File: src/rtl/dff_mem_burst.sv
// dff_mem_burst: flip-flop scratch memory with a command port and valid/ready data streams.
//
// Commands (cmd_op_i): 00 READ burst, 01 WRITE burst, 10 CLEAR (zero every word), 11 rejected.
// A burst is cmd_len_i+1 beats starting at cmd_addr_i; addresses wrap modulo DEPTH.
// With RESET_CLEAR=1 a CLEAR runs automatically when reset is released.
//
// Ports:
//   clk_i        clock, all logic on the rising edge
//   rst_i        synchronous active-high reset
//   ena_i        global enable; low freezes all state and blocks every handshake
//   cmd_valid_i  command present          cmd_ready_o  command accepted (IDLE only)
//   cmd_op_i     command opcode           cmd_addr_i   start address
//   cmd_len_i    beats minus one
//   wr_data_i    write beat data          wr_valid_i   write beat present
//   wr_ready_o   write beat taken (WRITE state only)
//   rd_data_o    registered read data     rd_valid_o   read beat present
//   rd_ready_i   read beat consumed
//   busy_o       FSM not idle             err_o        one-cycle pulse on a rejected command
module dff_mem_burst #(
    parameter int unsigned DATA_W      = 8,
    parameter int unsigned DEPTH       = 16,
    parameter int unsigned ADDR_W      = 4,
    parameter int unsigned LEN_W       = 4,
    parameter bit          RESET_CLEAR = 1'b1
) (
    input  logic              clk_i,
    input  logic              rst_i,
    input  logic              ena_i,
    input  logic              cmd_valid_i,
    output logic              cmd_ready_o,
    input  logic [1:0]        cmd_op_i,
    input  logic [ADDR_W-1:0] cmd_addr_i,
    input  logic [LEN_W-1:0]  cmd_len_i,
    input  logic [DATA_W-1:0] wr_data_i,
    input  logic              wr_valid_i,
    output logic              wr_ready_o,
    output logic [DATA_W-1:0] rd_data_o,
    output logic              rd_valid_o,
    input  logic              rd_ready_i,
    output logic              busy_o,
    output logic              err_o
);

    localparam int unsigned       IdxW     = (DEPTH > 1) ? $clog2(DEPTH) : 1;
    localparam logic [ADDR_W-1:0] LastAddr = ADDR_W'(DEPTH - 1);

    typedef enum logic [1:0] {StIdle, StWrite, StRead, StClear} state_e;

    state_e              state_q, state_d;
    logic [ADDR_W-1:0]   addr_q, addr_d;
    logic [LEN_W-1:0]    remain_q, remain_d;
    logic [DATA_W-1:0]   rd_data_q, rd_data_d;
    logic                rd_valid_q, rd_valid_d;
    logic                err_q, err_d;
    logic [DATA_W-1:0]   mem_q [DEPTH];

    logic                cmd_fire;
    logic                cmd_bad;
    logic                wr_fire;
    logic                rd_fire;
    logic                mem_we;
    logic [DATA_W-1:0]   mem_wdata;

    // Wrap at DEPTH-1 rather than at 2^ADDR_W so non-power-of-two depths work.
    function automatic logic [ADDR_W-1:0] next_addr(input logic [ADDR_W-1:0] a);
        return (a == LastAddr) ? '0 : a + ADDR_W'(1);
    endfunction

    // Output process.
    always_comb begin
        cmd_ready_o = ena_i & ~rst_i & (state_q == StIdle);
        wr_ready_o  = ena_i & ~rst_i & (state_q == StWrite);
        busy_o      = (state_q != StIdle);
        rd_data_o   = rd_data_q;
        rd_valid_o  = rd_valid_q;
        err_o       = err_q;
    end

    assign cmd_fire = cmd_valid_i & cmd_ready_o;
    assign cmd_bad  = (cmd_op_i == 2'b11) | (32'(cmd_addr_i) >= DEPTH);
    assign wr_fire  = wr_valid_i & wr_ready_o;
    assign rd_fire  = rd_valid_q & rd_ready_i & ena_i & ~rst_i;

    // Next-state process.
    always_comb begin
        state_d    = state_q;
        addr_d     = addr_q;
        remain_d   = remain_q;
        rd_data_d  = rd_data_q;
        rd_valid_d = rd_valid_q;
        err_d      = 1'b0;

        unique case (state_q)
            StIdle: begin
                if (cmd_fire) begin
                    if (cmd_bad) begin
                        err_d = 1'b1;
                    end else begin
                        case (cmd_op_i)
                            2'b00: begin
                                // First word is fetched on the accept edge, so rd_valid
                                // rises one cycle after the command handshake.
                                state_d    = StRead;
                                rd_valid_d = 1'b1;
                                rd_data_d  = mem_q[IdxW'(cmd_addr_i)];
                                addr_d     = next_addr(cmd_addr_i);
                                remain_d   = cmd_len_i;
                            end
                            2'b01: begin
                                state_d  = StWrite;
                                addr_d   = cmd_addr_i;
                                remain_d = cmd_len_i;
                            end
                            default: begin
                                state_d = StClear;
                                addr_d  = '0;
                            end
                        endcase
                    end
                end
            end
            StWrite: begin
                if (wr_fire) begin
                    addr_d = next_addr(addr_q);
                    if (remain_q == '0) begin
                        state_d = StIdle;
                    end else begin
                        remain_d = remain_q - LEN_W'(1);
                    end
                end
            end
            StRead: begin
                if (rd_fire) begin
                    if (remain_q == '0) begin
                        rd_valid_d = 1'b0;
                        state_d    = StIdle;
                    end else begin
                        rd_data_d = mem_q[IdxW'(addr_q)];
                        addr_d    = next_addr(addr_q);
                        remain_d  = remain_q - LEN_W'(1);
                    end
                end
            end
            StClear: begin
                if (ena_i) begin
                    addr_d = next_addr(addr_q);
                    if (addr_q == LastAddr) begin
                        state_d = StIdle;
                    end
                end
            end
            default: state_d = StIdle;
        endcase
    end

    // State register.
    always_ff @(posedge clk_i) begin
        if (rst_i) begin
            state_q    <= RESET_CLEAR ? StClear : StIdle;
            addr_q     <= '0;
            remain_q   <= '0;
            rd_data_q  <= '0;
            rd_valid_q <= 1'b0;
            err_q      <= 1'b0;
        end else begin
            state_q    <= state_d;
            addr_q     <= addr_d;
            remain_q   <= remain_d;
            rd_data_q  <= rd_data_d;
            rd_valid_q <= rd_valid_d;
            err_q      <= err_d;
        end
    end

    // Storage has no reset; CLEAR provides the known-zero state instead.
    assign mem_we    = wr_fire | ((state_q == StClear) & ena_i & ~rst_i);
    assign mem_wdata = (state_q == StClear) ? '0 : wr_data_i;

    always_ff @(posedge clk_i) begin
        if (mem_we) begin
            mem_q[IdxW'(addr_q)] <= mem_wdata;
        end
    end

endmodule

File: config.mk
export PLATFORM = asap7
export DESIGN_NAME = dff_mem_burst
export DESIGN_NICKNAME = d
export VERILOG_FILES = /design/src/rtl/dff_mem_burst.sv
export SDC_FILE = /design/constraint.sdc
export NUM_CORES = 1
export LEC_CHECK = 0
export ABC_AREA = 1
export BUFFER_PORTS_ARGS = -buffer_cell BUFx2_ASAP7_75t_R
export CORE_MARGIN = 0.75
export CORE_UTILIZATION = 61
export CORNER = BC
export DETAILED_ROUTE_END_ITERATION = 12
export PLACE_DENSITY = 0.88
export RECOVER_POWER = 100
export SETUP_SLACK_MARGIN = 2.0
export SLEW_MARGIN = 20
export SYNTH_ARGS = -nofsm -noshare
export SYNTH_HDL_FRONTEND = slang
export SYNTH_SLANG_ARGS = --single-unit
File: constraint.sdc
# times in ps, capacitances in fF
create_clock -name clk_i -period 290 [get_ports clk_i]
set_input_delay 29 -clock clk_i [delete_from_list [all_inputs] [get_ports clk_i]]
set_output_delay 29 -clock clk_i [all_outputs]
set_load 1 [all_outputs]
**Word level (Yosys, flattened, before mapping)**

Memory sizes are Yosys's and may differ from the RTL's. A register that Yosys moved wholly into a read port is not among the register bits.
Cells that the tools add are included.

- Multiplexer cells: 44
- Equality and inequality tests: 17
- Bitwise operators: 14
- Add/sub/neg operators: 3
- Reductions and logical operators: 13

Operator list:

| kind | count |
|---|---|
| $mux 4 | 16 |
| $mux 8 | 6 |
| $reduce_and 6->1 | 5 |
| $ne 2x2->1 const B | 9 |
| $pmux 4 s4 | 1 |
| $pmux 8 s2 | 1 |
| $mux 2 | 7 |
| $pmux 4 s3 | 1 |
| $and 1x1->1 | 10 |
| $add 4x1->4 const B | 2 |
| $eq 4x4->1 const B | 2 |
| $mux 1 | 8 |
| $pmux 2 s4 | 1 |
| $pmux 4 s2 | 1 |
| $eq 2x2->1 const B | 3 |
| $eq 2x1->1 const B | 2 |
| $logic_not 2->1 | 2 |
| $logic_not 4->1 | 1 |
| $pmux 2 s2 | 1 |
| $reduce_bool 2->1 | 2 |
| $sub 4x1->4 const B | 1 |
| $not 1->1 | 3 |
| $reduce_bool 3->1 | 1 |
| $reduce_or 3->1 | 1 |
| 4 further kinds | 4 |

- Memories kept: 1
- RAM bits: 128
- Bits of input ports: 24
- Word-level logic and storage cells: 98
- Output and inout port bits: 13
- Register bits: 20

Memory list:

| memory | words | width | read ports | clocked after Yosys merged registers in | write ports | RTL line | text |
|---|---|---|---|---|---|---|---|
| mem_q | 16 | 8 | 2 | 1 | 1 | 55 | `logic [DATA_W-1:0] mem_q [DEPTH];` |

**Logic depth before layout (Yosys ltp)**

Gate-level depths: netlist of the first run.

- Word-level depth: 8
- Mapped depth: 11

**Least setup slack after synthesis of the first run**

Ideal clock, no wire load.

- Path type: register to register
- From: reg addr_q[2]
- To: mem mem_q[11][7]
- Cell stages (with the launch flop): 6
- Required time: 274.9 ps
- Data arrival time: 182.9 ps
- Clock period less this slack: 197.9 ps
- Slack: 92.1 ps
- Path through: DFFHQNx1 INVx1 NOR2x1 NAND2x2 BUFx6f OA21x2

RTL lines:

| item | RTL line | text |
|---|---|---|
| start, declared | 50 | `logic [ADDR_W-1:0] addr_q, addr_d;` |
| start signal, assigned | 167 | `addr_q <= addr_d;` |
| end, declared | 55 |  |

No word-level cell before the write port.

**Worst setup path in the final report of the first run**

- From: reg state_q[1]
- To: mem mem_q[4][2]

- Longest elaborated chain between the ends: 6

Ends and longest elaborated chain:

| item | RTL line | text |
|---|---|---|
| start, declared | 49 | `state_e state_q, state_d;` |
| start signal, assigned | 159 | `state_q <= RESET_CLEAR ? StClear : StIdle;` |
| start signal, assigned | 166 | `state_q <= state_d;` |
| $eq 2x1->1 or $eq 2x2->1 (tied branches) | 72, 176, 177 |  |
| $and 1x1->1, on equally long branches | 72, 176 |  |
| $and 1x1->1, on equally long branches | 81, 176 |  |
| $or 1x1->1 | 176 | `assign mem_we = wr_fire \| ((state_q == StClear) & ena_i & ~rst_i);` |
| $mux 1 | 180 | `if (mem_we) begin` |
| $mux 1 (not written as such) | 181 | `mem_q[IdxW'(addr_q)] <= mem_wdata;` |

Parallel ways exist; a longest one is shown, timed or not.

==> metrics, run 1 <==
outcome finished, final reports clean; Seq cells post-synth around 150; share of cells above drive strength 1 0.176; Fill cells between 1,000 and 1,500; post-synthesis compound-gate area fraction 0.326; # setup viols final 0; Cells after DPL around 1,400; post-synth top area share 0.283; number of port buffers 36; Initial Utilization 0.615; adder-cell share of the synthesized area 0; Worst Setup End Kind flop; Final GP Congestion about 0.59; Async S/R FF share, synth 0; largest net degree at the start of global routing 52; HP Class input pin to flop; DIE AREA about 310 sq um; Max Slew Vio Count 0; DRT antenna net count 0; Die Width 17.5 microns; Top FF cell, synth DFFHQNx1; first-pass GRT wire length about 5.5 mm; IO Count 37; clock buffer depth 2; hpwl dp 2.38 mm; Post-Layout Cell Count between 1,000 and 1,500; clock latency at the later pin of the worst-skew pair between 60 and 70 ps; DR WL/cell between 2 and 2.5 microns; critical path peak fanout 10; area post-placement 158 sq um; cell type with the largest total area after synthesis DFFHQNx1; slew margin rel. 0.435; Worst-path clk slew ~15 ps; DR vias 11,400; CTS Buf Count 17; Via density 7.65; Fin Hold WS between 1 and 1.5 ps; worst slew pin tran between 150 and 200 ps; CP startpoint kind flop; DRT Wirelength around 3.5 mm; NumNets Final about 1,400; WS Path Type flop to flop; Fin. Hold Viols 0; largest family of logic cells by synthesized area compound AO/OA/AOI/OAI gates; Layout area overhead 4.93%; Commonest cells post-synth AOI21x1 (273), NOR2x1 (230), NAND2x1 (213), DFFHQNx1 (152), INVx1 (138); CTS tree built; drt first pass iters 5; post-cts repair resize count 0; Max VDD drop between 5000 and 6000 uV; post-CTS setup buffer count 0; RSZ-0062 raised after global routing no; WP data arrival roughly 300 ps; H-tree depth 4; vias in the first global route roughly 10,000; sequential fraction of the synthesis area 0.283; Simple-Gate Fraction of Synth Area 0.295; syn_nets approximately 1,400; Final Cell Area 164 sq um; Synth Warn # 1; Power, Total around 2.6 mW; GRT Total Usage 0.143; crit path time final about 250 ps; number of distinct library cells after synthesis 32; final period utilization 0.871; Clk Tree Root Cell BUFx4; skew final just under 5 ps; diodes inserted 0; clk sinks 152; PD cells 15,600 nW/um^2; Syn Area/Cell about 0.12 sq um; maximum clock rate around 4.0 GHz; row count around 60; Cells after Synth 1,346; Pleak around 100 nW; DRC Markers 0; xor/xnor share of the synthesized area 0.00307; CTS Hold Bufs 9; global route overflow 0; Max-Cap Viols 0; Die Ht 17.5 microns; Synth area leaders DFFHQNx1 (28%), AOI21x1 (20%), NOR2x1 (13%), NAND2x1 (12%), OA21x2 (5.5%); initial DRC count 166; total core area 255 sq um; setup_tns 0 ps; count leader, synth AOI21x1; Cell Area, Synth between 150 and 200 sq um; Worst Path Required 343 ps
[cell usage in the layout (no fill, tap or decap), drive strengths merged]
cell / n
CKINVDC: 1
AOI22: 1
AOI211: 1
OA21: 85
AO21: 46
BUF: 108
OAI22: 1
NOR2: 235
NAND2: 233
AO32: 2
AND4: 1
NAND3: 6
INV: 145
AND2: 20
XOR2: 3
AND3: 6
AO22: 1
OAI21: 45
AO31: 1
AOI21: 273
OA211: 2
DFFHQN: 152
[cell type report]
cell class | count | area [sq um] | share of cell area
clock buffers | 27 | 5.88 | 0.0358
flip-flops and latches | 152 | 44.4 | 0.270
inverters | 141 | 6.30 | 0.0383
repair buffers | 81 | 6.94 | 0.0422
multi-input cells | 962 | 96.8 | 0.589
clock inverters | 5 | 0.642 | 0.00390
well taps | 118 | 3.44 | 0.0209
[logic make-up after synthesis]
kind of cell,Yosys count
compound gates,458
flops,152
simple gates,501
xor+xnor,3
buf+inv,232
[stage by stage]
| step | setup slack (ps) | util |
|---|---|---|
| 6_report | 37.4 | 0.645 |
| 2_1_floorplan | 92.1 | - |
| 4_1_cts | 60.9 | 0.649 |
| 3_5_place_dp | 62.1 | 0.621 |
| 5_1_grt | 28.6 | 0.645 |
| 3_3_place_gp | 63.9 | 0.621 |
[path summary, 6_finish.rpt]
check                                  start  cells after the start  slack (ps)           to
worst max-delay path              state_q[1]                      7          37  mem_q[4][2]
worst min-delay path            cmd_len_i[2]                      4           1  remain_q[2]
worst max register to register    state_q[1]                      7          37  mem_q[4][2]
worst min register to register   mem_q[3][1]                      2          45  mem_q[3][1]
[critical path, stage by stage, from the launching register on]
cell and delay [ps]:
DFFHQNx1 59, INVx4 11, OA211x2 29, AND3x1 29
BUFx2 37, NAND2x1 43, NOR2x1 18, NOR2x1 9
[state kept, by name, summed over array words and instances, names as in the netlist, named ones only]
signal and cells:
mem_q 128, rd_data_o 8, addr_q 4, remain_q 4, state_q 2, err_o 1
rd_valid_o 1
[metal layers]
metal / routed length, microns / up-vias / part of all wire / track usage
M3: 1780 / 807 / 0.51 / 0.302
M5: 65 / 2 / 0.019 / 0.0271
M2: 1180 / 6176 / 0.34 / 0.333
M4: 469 / 61 / 0.13 / 0.0294
M7: 0 / - / 0 / 0
M1: - / 4316 / - / -
M6: 0 / 0 / 0 / 0
[power breakdown]
group | switching, mW | internal (mW)
registers | 0.0868 | 0.956
logic | 0.360 | 0.242
clock network | 0.334 | 0.582
total | 0.781 | 1.78
(Power assumes the default switching activity.)
==> run 2: changes to the inputs <==
--- a/config.mk
+++ b/config.mk
@@ -8,3 +8,2 @@
 export ABC_AREA = 1
-export BUFFER_PORTS_ARGS = -buffer_cell BUFx2_ASAP7_75t_R
 export CORE_MARGIN = 0.75
@@ -13,3 +12,4 @@
 export DETAILED_ROUTE_END_ITERATION = 12
-export PLACE_DENSITY = 0.88
+export DONT_BUFFER_PORTS = 1
+export PLACE_DENSITY = 0.77
 export RECOVER_POWER = 100
==> constraint.sdc (replaced) <==
# times in ps, capacitances in fF
create_clock -name clk_i -period 290 [get_ports clk_i]
set_input_delay 43.5 -clock clk_i [delete_from_list [all_inputs] [get_ports clk_i]]
set_output_delay 43.5 -clock clk_i [all_outputs]
set_load 1 [all_outputs]
==> run 2 against run 1 <==
  * Utilization fell by 1.1 points
  * Critical path depth did not move
  * Clock power fell by 11%
  * Flip-flop and latch count stayed put
  * Worst hold slack gained 0.72 ps
  * Cell count shrank 2.4%
  * Non-clock buffer count decreased by 36
  * Routed wire length is 0.95% higher
  * Sequential share of layout area grew 0.47 points
  * Combinational power decreased by 3.8%
  * Count of clock-buffer cells in the layout down 8
  * Critical path type unchanged
  * Critical endpoint is now mem_q[12][4]
  * Largest power group unchanged
==> metrics, run 2 (synthesis gave the netlist of run 1 again) <==
WS Path Type flop to flop; Initial Utilization 0.615 (unchanged); wire length on M4 374 microns (-20%); Die Ht 17.5 microns (unchanged); M3 routed WL 1.75 mm (-1.5%); outcome finished, final reports clean; WP data arrival 313 ps (+8 ps); share of cells above drive strength 1 0.157 (-0.0193); DR WL/cell 2.43 microns (+3.5%); H-tree depth 4 (unchanged); Fin. Hold Viols 0 (unchanged); vias in the first global route 9,782 (-6.3%); P_sw 823 uW (+5.3%); maximum clock rate 3.85 GHz (-2.8%); largest net degree at the start of global routing 95 (+83%); Pleak 99.4 nW (-3.1%); CP startpoint kind flop; area post-placement 155 sq um (-1.9%); RSZ-0062 raised after global routing no; skew final 4.98 ps (+0.0264 ps); DR vias 11,000 (-3.6%); DRT Wirelength 3.52 mm (+0.95%); sequential cell fraction of total power 0.428 (+0.021); Max-Cap Viols 0 (unchanged); routed length on M2 1.35 mm (+14%); register name with the most flops mem_q; setup_tns 0 ps (unchanged); slew margin rel. 0.179 (-0.256); total core area 255 sq um (unchanged); Die Width 17.5 microns (unchanged); critical path peak fanout 13 (+3); drt first pass iters 4 (-1); final period utilization 0.896 (+0.0252); DIE AREA 307 sq um (unchanged); crit path time final 260 ps (+7.31 ps); commonest non-fill, non-tap cell in the layout AOI21x1; DRT antenna net count 0 (unchanged); Worst Path Required 343 ps (about the same); number of port buffers 0 (-100%); Worst-path clk slew 16 ps (about the same); GRT Total Usage 0.143 (-0.000166); Layout area overhead 3.12%; diodes inserted 0 (unchanged); hpwl dp 2.43 mm (+2.1%); row count 59 (unchanged); IO Count 37 (unchanged); max reg flops 128 (unchanged); post-CTS setup buffer count 0 (unchanged); HP Class input pin to flop; Final GP Congestion 0.587 (-1.0%); global route hottest layer M2; Max Slew Vio Count 0 (unchanged); CTS tree built; Internal 1.61 mW (-9.4%); global route overflow 0 (unchanged); most frequent cells in the layout AOI21x1 (273), NOR2x1 (232), NAND2x1 (222); initial DRC count 195 (+17%); M2 Usage GRT 0.343 (+0.00984); clk sinks 152 (unchanged); clock latency at the later pin of the worst-skew pair 66 ps (+2 ps); combinational share of power 0.238 (+0.003); M4 usage 0.0391 (+0.00978); CTS Buf Count 17 (unchanged); DRC Markers 0 (unchanged); Final Cell Area 161 sq um (-1.7%); clock buffer depth 2 (unchanged); Sw Ratio 0.338 (+0.0326); Via density 7.55 (-1.2%); worst slew pin tran 263 ps (+82.0 ps); Power, Total 2.44 mW (-4.9%); GRT M3 Usage 0.289 (-0.0132); NumNets Final 1,343 (-2.6%); first-pass GRT wire length 5.39 mm (-1.8%); Max VDD drop 7950 uV (+42%); Clk Tree Root Cell BUFx4; Clk pwr share 0.335 (-0.023); PD cells 15,100 nW/um^2 (-3.2%); Worst Setup End Kind flop; # setup viols final 0 (unchanged)
==> run 2: cell count changes in the layout (fill, tap and decap cells not counted), sizes merged <==
cell     before  now
CKINVDC       1    5
BUF         108   64
INV         145  149
==> run 2: metrics by stage <==
step	hold slack, ps	util	setup slack [ps]	std cells
5_1_grt	1.21	0.634	22.6	1450
4_1_cts	0.154	0.637	52.2	1448
6_report	1.77	0.634	30.1	1450
2_1_floorplan	43.6	-	91.5	1346
3_5_place_dp	39.6	0.609	46.6	1407
3_3_place_gp	39.5	0.609	50.6	1407
==> run 2: layout make-up <==
class / count / area [sq um]
repair buffers: 45 / 3.98
flip-flops and latches: 152 / 44.4
well taps: 118 / 3.44
clock inverters: 13 / 2.57
multi-input cells: 962 / 96.9
clock buffers: 19 / 3.92
fillers: 1358 / 93.2
inverters: 141 / 6.30
==> run 2: worst paths after layout <==
check,from,endpoint,slack [ps],depth (start not counted)
worst max-delay path,state_q[1],mem_q[12][4],30,7
worst min-delay path,cmd_len_i[0],remain_q[0],2,4
worst max register to register,state_q[1],mem_q[12][4],30,7
worst min register to register,mem_q[7][7],mem_q[7][7],45,2
==> run 2: critical path, cell delays in order, from the launching register on <==
cell,delay [ps]
DFFHQNx1,47
INVx4,9
OA211x2,28
AND3x1,38
BUFx2,44
NAND2x1,46
NOR2x1,17
NOR2x1,9
==> run 2: power by group through the flow <==
stage / Sequential (mW) / Combinational [mW] / Clock [mW]
4_1_cts: 1.04 / 0.575 / 0.813
5_1_grt: 1.05 / 0.604 / 0.840
3_3_place_gp: 1.07 / 0.564 / 0
3_5_place_dp: 1.07 / 0.568 / 0
6_report: 1.04 / 0.579 / 0.815
2_1_floorplan: 1.05 / 0.542 / 0
==> run 2: per-layer routing <==
metal	vias to the layer above	part of all wire
M4	48	0.11
M3	625	0.50
M2	6035	0.38
M7	-	0
M6	0	0
M1	4245	-
M5	0	0.014
==> run 2: repair_timing <==
action | CTS | global route
endpoints found under the hold margin | 21 | 1
gates resized for setup | 0 | 0
hold buffers | 9 | 2
setup endpoints to repair | 0 | 0
